## src/rtl/clk_div_gate_array.sv

```systemverilog
// Array of NUM_CH glitch-free pulse-swallowing clock dividers sharing one source clock.
// Ratios are reprogrammed over a valid/ready port and switch only at a period boundary.
module clk_div_gate_array #(
    parameter int unsigned NUM_CH    = 4,
    parameter int unsigned DIV_W     = 8,
    parameter int unsigned RESET_DIV = 1,
    localparam int unsigned CH_W     = (NUM_CH > 1) ? $clog2(NUM_CH) : 1
) (
    input  logic                    clk_i,
    input  logic                    rst_ni,
    input  logic                    test_en_i,
    input  logic                    cfg_valid_i,
    output logic                    cfg_ready_o,
    input  logic [CH_W-1:0]         cfg_ch_i,
    input  logic [DIV_W-1:0]        cfg_div_i,
    output logic                    cfg_err_o,
    output logic                    busy_o,
    output logic [NUM_CH*DIV_W-1:0] div_o,
    output logic [NUM_CH-1:0]       tick_o,
    output logic [NUM_CH-1:0]       clk_o
);

    logic [DIV_W-1:0]  r_div      [NUM_CH];
    logic [DIV_W-1:0]  r_cnt      [NUM_CH];
    logic [DIV_W-1:0]  r_pend_div [NUM_CH];
    logic [NUM_CH-1:0] r_en;
    logic [NUM_CH-1:0] r_pend;
    logic [NUM_CH-1:0] r_icg_en;
    logic              r_err;

    logic              w_ready;
    logic              w_ch_ok;
    logic              w_acc;
    logic [NUM_CH-1:0] w_wrap;
    logic [NUM_CH-1:0] w_apply;

    // Out-of-range channels are always ready so the error path cannot deadlock the port.
    always_comb begin
        w_ready = 1'b1;
        w_ch_ok = 1'b0;
        for (int unsigned ch = 0; ch < NUM_CH; ch++) begin
            if (cfg_ch_i == CH_W'(ch)) begin
                w_ch_ok = 1'b1;
                w_ready = ~r_pend[ch];
            end
        end
    end

    assign w_acc = cfg_valid_i & w_ready;

    always_comb begin
        w_wrap  = '0;
        w_apply = '0;
        for (int unsigned ch = 0; ch < NUM_CH; ch++) begin
            w_wrap[ch]  = (r_div[ch] != '0) && (r_cnt[ch] == r_div[ch] - DIV_W'(1));
            w_apply[ch] = r_pend[ch] && ((r_div[ch] == '0) || w_wrap[ch]);
        end
    end

    always_ff @(posedge clk_i or negedge rst_ni) begin
        if (!rst_ni) begin
            for (int unsigned ch = 0; ch < NUM_CH; ch++) begin
                r_div[ch]      <= DIV_W'(RESET_DIV);
                r_cnt[ch]      <= '0;
                r_pend_div[ch] <= '0;
            end
            r_en   <= '0;
            r_pend <= '0;
            r_err  <= 1'b0;
        end else begin
            r_err <= w_acc & ~w_ch_ok;
            for (int unsigned ch = 0; ch < NUM_CH; ch++) begin
                // en follows the old ratio even in the apply cycle: the last old pulse survives.
                if (r_div[ch] == '0) begin
                    r_cnt[ch] <= '0;
                    r_en[ch]  <= 1'b0;
                end else begin
                    r_cnt[ch] <= w_wrap[ch] ? '0 : r_cnt[ch] + DIV_W'(1);
                    r_en[ch]  <= w_wrap[ch];
                end
                if (w_apply[ch]) begin
                    r_div[ch]  <= r_pend_div[ch];
                    r_cnt[ch]  <= '0;
                    r_pend[ch] <= 1'b0;
                end else if (w_acc && (cfg_ch_i == CH_W'(ch))) begin
                    r_pend[ch]     <= 1'b1;
                    r_pend_div[ch] <= cfg_div_i;
                end
            end
        end
    end

    // Latch-based clock gate: enable is captured only while clk_i is low.
    always_latch begin
        if (!clk_i) begin
            r_icg_en <= r_en | {NUM_CH{test_en_i}};
        end
    end

    assign clk_o = {NUM_CH{clk_i}} & r_icg_en;

    always_comb begin
        div_o = '0;
        for (int unsigned ch = 0; ch < NUM_CH; ch++) begin
            div_o[ch*DIV_W +: DIV_W] = r_div[ch];
        end
    end

    assign cfg_ready_o = w_ready;
    assign cfg_err_o   = r_err;
    assign busy_o      = |r_pend;
    assign tick_o      = r_en;

endmodule

```

## config.mk

```make
export PLATFORM = asap7
export DESIGN_NAME = clk_div_gate_array
export DESIGN_NICKNAME = d
export VERILOG_FILES = /design/src/rtl/clk_div_gate_array.sv
export SDC_FILE = /design/constraint.sdc
export NUM_CORES = 1
export LEC_CHECK = 0
export ABC_AREA = 1
export BUFFER_PORTS_ARGS = -buffer_cell BUFx2_ASAP7_75t_R
export CAP_MARGIN = 10
export CORE_MARGIN = 1
export CORE_UTILIZATION = 40
export CORNER = TC
export CTS_CLUSTER_SIZE = 28
export DETAILED_ROUTE_END_ITERATION = 10
export HOLD_SLACK_MARGIN = 12.0
export SLEW_MARGIN = 10
export SYNTH_ARGS = -nofsm -noshare
export SYNTH_HDL_FRONTEND = slang
export SYNTH_SLANG_ARGS = --single-unit
```

## constraint.sdc

```tcl
# times in ps, capacitances in fF
create_clock -name clk_i -period 380 [get_ports clk_i]
set_clock_uncertainty 20 [all_clocks]
set_input_delay 76 -clock clk_i [delete_from_list [all_inputs] [get_ports clk_i]]
set_output_delay 76 -clock clk_i [all_outputs]
set_load 10 [all_outputs]
```

==> results by group, run 1 <==
Detailed routing
  • DRC Markers: 0
  • Via/cell ratio: 5.97
  • Avg WL per Cell: 1.68 microns
  • Final WL: 1910 microns
  • Routed Antenna Nets: 0
  • Drt pass-1 iters: 5
  • Starting DRT DRC Count: 98
  • Vias: 6791

Worst setup path
  • CP Max Fanout: 1
  • Crit. End Element: output port
  • RR Startpoint: div_o[26]$_DFFE_PN0P_
  • Worst EP arrival: 381 ps
  • CP Class: latch to output port
  • WP data required: 284 ps
  • Worst R2R End: r_pend[3]$_DFFE_PN0P_
  • Crit path from: r_icg_en[3]$_DLATCH_N_
  • Crit path to: clk_o[3]
  • Worst Reg-to-Reg Cells: 11
  • R2r setup slk: 13 ps
  • Worst Setup Start Kind: latch

Global routing
  • Total global routing overflow: 0
  • Global-route wire length before repair: 3100 microns
  • GRT Total Usage: 7.15%
  • Largest net degree at the start of global routing: 30
  • Vias in the first global route: 6341

Cells and area
  • Final Util: 47.5%
  • Most frequent cells in the layout: 129 x INVx1, 111 x NAND2x1, 104 x DFFASRHQNx1, 104 x TIEHIx1, 92 x NOR2x1
  • Final nets: 1026
  • Non-Filler Instances: 1137
  • ANT cells: 0
  • Share of cells above drive strength 1: 23.0%
  • Area Overhead vs Synth: 17.2%
  • Most common cell after layout, fill and taps aside: INVx1

Synthesis
  • Main area contributors after synthesis: DFFASRHQNx1 37%, NAND2x1 9.1%, OAI21x1 8.3%, NOR2x1 7.5%, NAND3x1 6.6%
  • Syn. warnings: 1
  • Largest area contributor in the netlist: DFFASRHQNx1
  • Post-synthesis cell count: 799
  • Synthesized area per cell: 0.134 sq um
  • Yosys top cell area share: 36.8%
  • Synthesized flop and latch total: 108
  • Synth cell types: 33
  • Cell area after synthesis: 107 sq um

Clocking
  • Clock latency on the worst-skew pair: 93 ps
  • Clk slew on worst S/H paths: 34 ps
  • CTS tree: done

Pwr
  • Cell Pwr Density: 20100 mW/mm^2
  • Leakage: 81.7 nW
  • Power, Total: 2.52 mW
  • Max VDD drop: 7.72 mV

STA
  • Slew Viols, Final: 0
  • Worst setup margin: -97.1 ps
  • Final hold vios: 0
  • RSZ-0062 raised after global routing: yes
  • Endpoints failing setup: 8
  • Hold slack: 16.6 ps
  • Worst rel slew slack: 54.5%
  • Worst-Margin Slew: 146 ps

Status
  • Status: complete, but fails checks
  • Violated checks: negative setup slack

Run
  • Max-cap violations: 0

Min path
  • Hold Path Depth: 5
  • Hold WC Path Type: input port to register

Place
  • DP Cell Count: 1086
  • DP HPWL: 1480 microns
  • Final GP Congestion: 0.542
  • Pre-CTS WS: 0.430 ps
  • I/O Buffers: 55

Die
  • Initial core utilization: 40.5%
  • Die Width: 18.4 microns
  • Die Y: 18.4 microns
  • Num rows: 60
  • Area of the core: 264 sq um
  • I/O pin cnt: 57
  • DIE AREA: 337 sq um
power breakdown:
group | switching [mW] | internal, mW
combinational | 0.988 | 0.607
sequential | 0.153 | 0.503
clock | 0.165 | 0.107
total | 1.31 | 1.22
metal layers:
metal | routed length (microns) | global-route usage (%) | vias up
M7 | 0 | 0 | -
M6 | 0 | 0 | 0
M3 | 920 | 13.6 | 215
M2 | 810 | 17.2 | 3742
M4 | 131 | 2.49 | 41
M5 | 46 | 1.91 | 0
M1 | - | - | 2793
logic make-up (layout without fill, tap and decap cells):
logic type / count (synthesis) / in the layout / share of synthesized area (%)
flops: 104 / 104 / 36.8
buf+inv: 179 / 294 / 9.32
other cells: 2 / 105 / 0.0818
simple gates: 333 / 333 / 33.0
xor+xnor: 28 / 28 / 4.24
latches: 4 / 4 / 0.818
compound gates: 149 / 149 / 15.7
metrics by stage:
stage	instance area [sq um]	TNS, ps
6_report	125	-386
5_1_grt	125	-420
4_1_cts	125	-404
3_5_place_dp	120	0
3_3_place_gp	120	0
2_1_floorplan	112	-4.28
synthesized netlist by cell type (all sizes together):
cell and n:
AO21 19, DFFASRHQN 104, AND4 6, AND2 15, TIELO 1, TIEHI 1, OA21 7, NOR3 14
AOI21 46, AND3 27, DLL 4, OR3 7, BUF 34, AOI211 1, NOR2 95, INV 145
OR4 1, OR2 1, XNOR2 6, NAND2 121, NAND3 46, OAI21 76, XOR2 22
registers in the layout, indices dropped and copies added (netlist names):
name	cells
r_cnt	32
r_icg_en	4
tick_o	4
div_o	32
r_pend	4
r_pend_div	32
layout make-up:
| type | count | area [sq um] |
|---|---|---|
| clock buffers | 18 | 2.11 |
| tie cells | 105 | 4.59 |
| clock inverters | 6 | 1.27 |
| repair buffers | 125 | 10.4 |
| fillers | 1438 | 139 |
| flip-flops and latches | 108 | 40.3 |
| inverters | 145 | 6.60 |
| well taps | 120 | 3.50 |
| multi-input cells | 510 | 56.6 |
timing repair:
action / 4_1_cts / 5_1_grt
hold endpoints to repair: 68 / 0
hold buffers: 25 / 0
setup endpoints to repair: 10 / 19
setup buffers: 1 / 5
resized for setup: 18 / 1
pin swaps: 0 / 1
worst max-delay path, cell delays in order (launching register included):
cell and delay (ps):
DLLx1 49, AND2x2 21, BUFx6f 22
how the worst min path moves through the flow:
stage,to,startpoint,slack (ps)
finish,r_pend_div[1]$_DFFE_PN0P_,cfg_div_i[1],17
floorplan,div_o[0]$_DFFE_PN1P_,rst_ni,29
global route,r_pend_div[1]$_DFFE_PN0P_,cfg_div_i[1],13
detailed placement,div_o[27]$_DFFE_PN0P_,r_pend_div[3]$_DFFE_PN0P_,41
global placement,div_o[27]$_DFFE_PN0P_,r_pend_div[3]$_DFFE_PN0P_,40
CTS,r_pend_div[1]$_DFFE_PN0P_,cfg_div_i[1],12
(Power assumes the default switching activity.)
==> inputs of run 2 (changes only) <==
--- a/config.mk
+++ b/config.mk
@@ -5,7 +5,6 @@
 export SDC_FILE = /design/constraint.sdc
 export NUM_CORES = 1
 export LEC_CHECK = 0
-export ABC_AREA = 1
 export BUFFER_PORTS_ARGS = -buffer_cell BUFx2_ASAP7_75t_R
 export CAP_MARGIN = 10
 export CORE_MARGIN = 1
==> run 2 against run 1 <==
  * The run still ends with negative setup slack unresolved
  * Die area shrank 18%
  * Non-clock buffer count shrank 30
  * Global-route usage grew 0.39 points
  * Critical path depth is the same
  * Routed wire length shrank 13%
  * Clock power is essentially flat
  * First-iteration DRC count grew 54%
  * Sequential power shrank 1%
  * Sequential share of layout area grew 7.9 points
  * Worst hold slack lost 3.9 ps
  * Via count shrank 16%
  * Utilization grew 0.76 points
  * Critical endpoint is now clk_o[1]
==> results by group, run 2 <==
Cells and area
  • Final nets: 780
  • Fill count: 1116
  • Final Util: 48.2%
  • Area Overhead vs Synth: 17.7%
  • Share of cells above drive strength 1: 33.6%
  • Most frequent cells in the layout: 104 x DFFASRHQNx1, 104 x TIEHIx1, 70 x BUFx2, 63 x INVx1, 52 x NAND2x1
  • ANT cells: 0
  • Non-Filler Instances: 877

STA
  • Worst-Margin Slew: 174 ps
  • Hold slack: 12.7 ps
  • Endpoints failing setup: 8
  • Worst rel slew slack: 45.8%
  • Final hold vios: 0
  • Setup tns final: -376 ps
  • RSZ-0062 raised after global routing: yes
  • Slew Viols, Final: 0
  • Worst setup margin: -94.3 ps

Detailed routing
  • Vias: 5715
  • Avg WL per Cell: 1.90 microns
  • Final WL: 1660 microns
  • Via/cell ratio: 6.52
  • DRC Markers: 0
  • Drt pass-1 iters: 3
  • Routed Antenna Nets: 0
  • Starting DRT DRC Count: 151

Status
  • Violated checks: negative setup slack
  • Status: complete, but fails checks

Run
  • Max-cap violations: 0

Synthesis
  • Synth cell types: 37
  • Async S/R FF share, synth: 96.3%
  • Adder-Cell Fraction of Synth Area: 0%
  • Syn. warnings: 1
  • Main area contributors after synthesis: DFFASRHQNx1 46%, OA21x2 5.5%, NAND2x1 5.3%, XNOR2x2 4.1%, XOR2x2 4.1%
  • Post-synthesis cell count: 574
  • Cell area after synthesis: 85.6 sq um
  • Largest area contributor in the netlist: DFFASRHQNx1
  • Post-synthesis simple-gate area fraction: 22.1%
  • Synth Flop Type: DFFASRHQNx1
  • Synthesized flop and latch total: 108
  • Largest family of logic cells by synthesized area: simple AND/OR/NAND/NOR gates
  • Yosys top cell area share: 46.1%
  • Count leader, synth: DFFASRHQNx1
  • Synth top cells by count: 104 x DFFASRHQNx1, 64 x INVx1, 52 x NAND2x1, 46 x OA21x2, 38 x AO21x1
  • XOR/XNOR Fraction of Synth Area: 8.25%
  • Synthesized area per cell: 0.149 sq um
  • Compound-gate portion of the synthesized area: 16.0%

Min path
  • Hold WC Path Type: input port to latch

Place
  • I/O Buffers: 55
  • DP Cell Count: 835
  • Final GP Congestion: 0.558
  • DP HPWL: 1180 microns

Clocking
  • Clock latency on the worst-skew pair: 92 ps
  • CTS tree: done
  • Clk slew on worst S/H paths: 32 ps

Global routing
  • Vias in the first global route: 5542
  • Largest net degree at the start of global routing: 36
  • Global-route wire length before repair: 2710 microns
  • Total global routing overflow: 0
  • GRT Total Usage: 7.54%

Die
  • Initial core utilization: 41.0%
  • DIE AREA: 276 sq um
  • Num rows: 53
  • Die Y: 16.6 microns
  • Die Width: 16.6 microns
  • Area of the core: 209 sq um
  • I/O pin cnt: 57

Worst setup path
  • CP peak stage delay: 49 ps
  • Worst Setup Start Kind: latch
  • Crit path max-delay family: latches
  • Buffers and inverters on the worst path: 1
  • CP Max Fanout: 1
  • Crit path max-delay cell type: DLLx1
  • Crit. End Element: output port
  • Worst-path cell chain: AND2x2, BUFx6f
  • CP Class: latch to output port
  • Worst EP arrival: 378 ps
  • WP data required: 284 ps

Pwr
  • Power, Total: 1.83 mW
  • Cell Pwr Density: 18200 mW/mm^2
  • Max VDD drop: 3.97 mV
  • Leakage: 68.7 nW
==> run 2: changes by cell type in the layout (fill, tap and decap cells not counted), sizes merged, moves of 16 or more <==
cell   previous run  this run
OAI21            76         5
OA21              7        46
NAND2           121        52
AOI21            46        20
NAND3            46         2
NOR2             95        31
BUF             143       114
INV             148        69
XNOR2             6        22
AO21             19        38
==> run 2: path summary, 6_finish.rpt <==
check	start	endpoint	slack [ps]	cells past startpoint
max in group asynchronous	rst_ni	div_o[6]$_DFFE_PN0P_	233	5
worst min-delay path	test_en_i	r_icg_en[1]$_DLATCH_N_	13	3
worst min register to register	r_pend_div[19]$_DFFE_PN0P_	div_o[11]$_DFFE_PN0P_	33	1
min in group asynchronous	rst_ni	tick_o[2]$_DFF_PN0_	29	5
worst max register to register	div_o[26]$_DFFE_PN0P_	div_o[27]$_DFFE_PN0P_	11	6
worst max-delay path	r_icg_en[1]$_DLATCH_N_	clk_o[1]	-94	2
==> run 2: what timing repair did <==
item	4_1_cts	5_1_grt
endpoints found under the hold margin	70	0
hold buffers	21	0
setup buffers	1	0
gates resized for setup	12	2
setup endpoints to repair	9	10
==> run 2: logic make-up (layout without fill, tap and decap cells) <==
family,after synthesis,in the layout
latches,4,4
flip-flops,104,104
AO/OA/AOI/OAI,129,129
buffers and inverters,89,183
other,2,105
AND/OR/NAND/NOR,202,202
XOR/XNOR,44,44
==> run 2: tightest hold or removal path: stages <==
cell	delay, ps
BUFx2	15
INVx1	26
NAND2x1	13
==> run 2: layout make-up <==
cell class                      instances  area [sq um]  area share, %
Clock buffer                           19          2.32           2.30
Clock inverter                          5         0.394          0.391
Inverter                               64          2.81           2.80
Multi-Input combinational cell        375          39.7           39.4
Sequential cell                       108          40.3           40.0
Tap cell                              106          3.09           3.07
Tie cell                              105          4.59           4.56
Timing Repair Buffer                   95          7.49           7.44
==> run 2: routing by layer <==
layer | track usage, % | vias to the layer above | routed length [microns]
M7 | 0 | - | 0
M3 | 14.8 | 237 | 804
M5 | 2.61 | 0 | 52
M4 | 2.76 | 52 | 154
M1 | - | 2183 | -
M2 | 16.9 | 3243 | 651
M6 | 0 | 0 | 0
==> run 2: stage by stage <==
stage	worst slack (ps)	area (sq um)
floorplan	2.21	90.1
global placement	0.860	96.6
detailed placement	1.06	96.6
CTS	-98.0	101
global route	-103	101
finish	-94.3	101
==> run 2: where the power goes <==
part,total [mW],leakage [nW],internal (mW),switching (mW)
Sequential,0.648,18.7,0.493,0.155
Combinational,0.916,46.1,0.451,0.465
Clock,0.270,3.96,0.112,0.157
Total,1.83,68.7,1.06,0.777
==> inputs of run 3 (changes only) <==
==> constraint.sdc (replaced) <==
# times in ps, capacitances in fF
create_clock -name clk_i -period 420 [get_ports clk_i]
set_clock_uncertainty 20 [all_clocks]
set_input_delay 84 -clock clk_i [delete_from_list [all_inputs] [get_ports clk_i]]
set_output_delay 84 -clock clk_i [all_outputs]
set_load 10 [all_outputs]
==> run 3 against run 2 <==
  * The flow still finishes with violations (negative setup slack)
  * Critical path depth stayed put
  * Setup slack better by 11 ps
  * Routed wire length is 2.9% lower
  * Critical endpoint is now clk_o[0]
==> results by group, run 3 (synthesis results as in run 2) <==
Detailed routing
  • Via/cell ratio: 6.56
  • DRC Markers: 0
  • Final WL: 1610 microns
  • Routed Antenna Nets: 0
  • Vias: 5688
  • Drt pass-1 iters: 4
  • Starting DRT DRC Count: 186
  • Avg WL per Cell: 1.86 microns

Min path
  • Hold WC Path Type: input port to register
  • Hold Path Depth: 3
  • Hold Path End: r_pend_div[7]$_DFFE_PN0P_
  • Hold path start: cfg_div_i[7]

Worst setup path
  • Worst-path cell chain: AND2x2, BUFx6f
  • Worst R2R End: div_o[8]$_DFFE_PN1P_
  • WP data required: 316 ps
  • Crit. End Element: output port
  • Buffers and inverters on the worst path: 1
  • CP Class: latch to output port
  • Crit path max-delay cell type: DLLx1
  • CP peak stage delay: 49 ps
  • R2r setup slk: 32 ps
  • Worst EP arrival: 399 ps
  • Crit path max-delay family: latches
  • Worst Reg-to-Reg Cells: 7
  • Worst Setup Start Kind: latch
  • RR Startpoint: div_o[9]$_DFFE_PN0P_
  • CP Max Fanout: 1

Run
  • Max-cap violations: 0

Global routing
  • Total global routing overflow: 0
  • Largest net degree at the start of global routing: 26
  • Vias in the first global route: 5451
  • GRT Total Usage: 7.30%
  • Global-route wire length before repair: 2630 microns

Pwr
  • Max VDD drop: 4.45 mV
  • Leakage: 66.6 nW
  • Cell Pwr Density: 16400 mW/mm^2

Clocking
  • # Post-CTS Setup Buffers: 0
  • Clock latency on the worst-skew pair: 93 ps
  • Clk slew on worst S/H paths: 32 ps
  • CTS tree: done

Die
  • Die Y: 16.6 microns
  • Initial core utilization: 41.0%
  • Num rows: 53
  • Area of the core: 209 sq um
  • DIE AREA: 276 sq um
  • Die Width: 16.6 microns
  • I/O pin cnt: 57

STA
  • Worst rel slew slack: 55.0%
  • Worst-Margin Slew: 144 ps
  • RSZ-0062 raised after global routing: yes
  • Endpoints failing setup: 8
  • Worst setup margin: -83.3 ps
  • Final hold vios: 0
  • Slew Viols, Final: 0
  • Hold slack: 16.5 ps

Status
  • Violated checks: negative setup slack
  • Status: complete, but fails checks

Cells and area
  • Area Overhead vs Synth: 16.3%
  • ANT cells: 0
  • Final Util: 47.7%
  • Non-Filler Instances: 867
  • Final nets: 770
  • Final Cell Area: 99.5 sq um
  • Most frequent cells in the layout: 104 x DFFASRHQNx1, 104 x TIEHIx1, 74 x BUFx2, 64 x INVx1, 52 x NAND2x1
  • Share of cells above drive strength 1: 32.6%

Place
  • DP HPWL: 1140 microns
  • Placed inst area: 95.4 sq um
  • Final GP Congestion: 0.550
  • Pre-CTS WS: 13.2 ps
  • I/O Buffers: 55
  • DP Cell Count: 824
==> run 3: cell count changes in the layout (fill, tap and decap cells not counted), sizes merged <==
cell,change
BUF,-10
==> run 3: layout make-up <==
| type | count | area [sq um] |
|---|---|---|
| timing repair buffer | 85 | 6.37 |
| fill | 1104 | 109 |
| tap | 106 | 3.09 |
| multi-input combinational | 375 | 39.7 |
| inverter | 64 | 2.80 |
| tie | 105 | 4.59 |
| clock inverter | 5 | 0.525 |
| clock buffer | 19 | 2.19 |
| sequential | 108 | 40.3 |
==> run 3: how the worst max path moves through the flow <==
| stage | start | endpoint | slack [ps] | cells past startpoint |
|---|---|---|---|---|
| after floorplan | r_icg_en[0]$_DLATCH_N_ | clk_o[0] | 31 | 1 |
| after global placement | r_icg_en[2]$_DLATCH_N_ | clk_o[2] | 13 | 2 |
| after detailed placement | r_icg_en[0]$_DLATCH_N_ | clk_o[0] | 13 | 2 |
| after CTS | r_icg_en[3]$_DLATCH_N_ | clk_o[3] | -88 | 2 |
| after global routing | r_icg_en[3]$_DLATCH_N_ | clk_o[3] | -94 | 2 |
| final | r_icg_en[0]$_DLATCH_N_ | clk_o[0] | -83 | 2 |
==> run 3: what timing repair did <==
action,4_1_cts,5_1_grt
hold buffers,21,2
setup endpoints to repair,8,8
resized for setup,12,0
endpoints found under the hold margin,71,3
==> run 3: where the power goes <==
| part | internal, mW | switching [mW] |
|---|---|---|
| Combinational | 0.392 | 0.404 |
| Sequential | 0.446 | 0.152 |
| Clock | 0.0965 | 0.145 |
| Total | 0.935 | 0.701 |
==> run 3: metal layers <==
| layer | GRT usage (%) | routed length, microns | share of wire, % |
|---|---|---|---|
| M2 | 16.3 | 649 | 40 |
| M3 | 14.0 | 780 | 48 |
| M4 | 3.85 | 145 | 9.0 |
| M5 | 1.84 | 38 | 2.4 |
| M6 | 0 | 0 | 0 |
| M7 | 0 | 0 | 0 |
==> run 3: worst min-delay path, delay by kind of cell <==
| kind | cells | cell delay (ps) |
|---|---|---|
| AOI/OAI and AO/OA | 1 | 23 |
| buffers and inverters | 2 | 39 |
==> run 3: through the flow <==
stage	setup TNS, ps	power, mW
after CTS	-346	1.64
after global placement	0	1.43
after floorplan	0	1.34
after global routing	-365	1.70
after detailed placement	0	1.44
final	-330	1.64
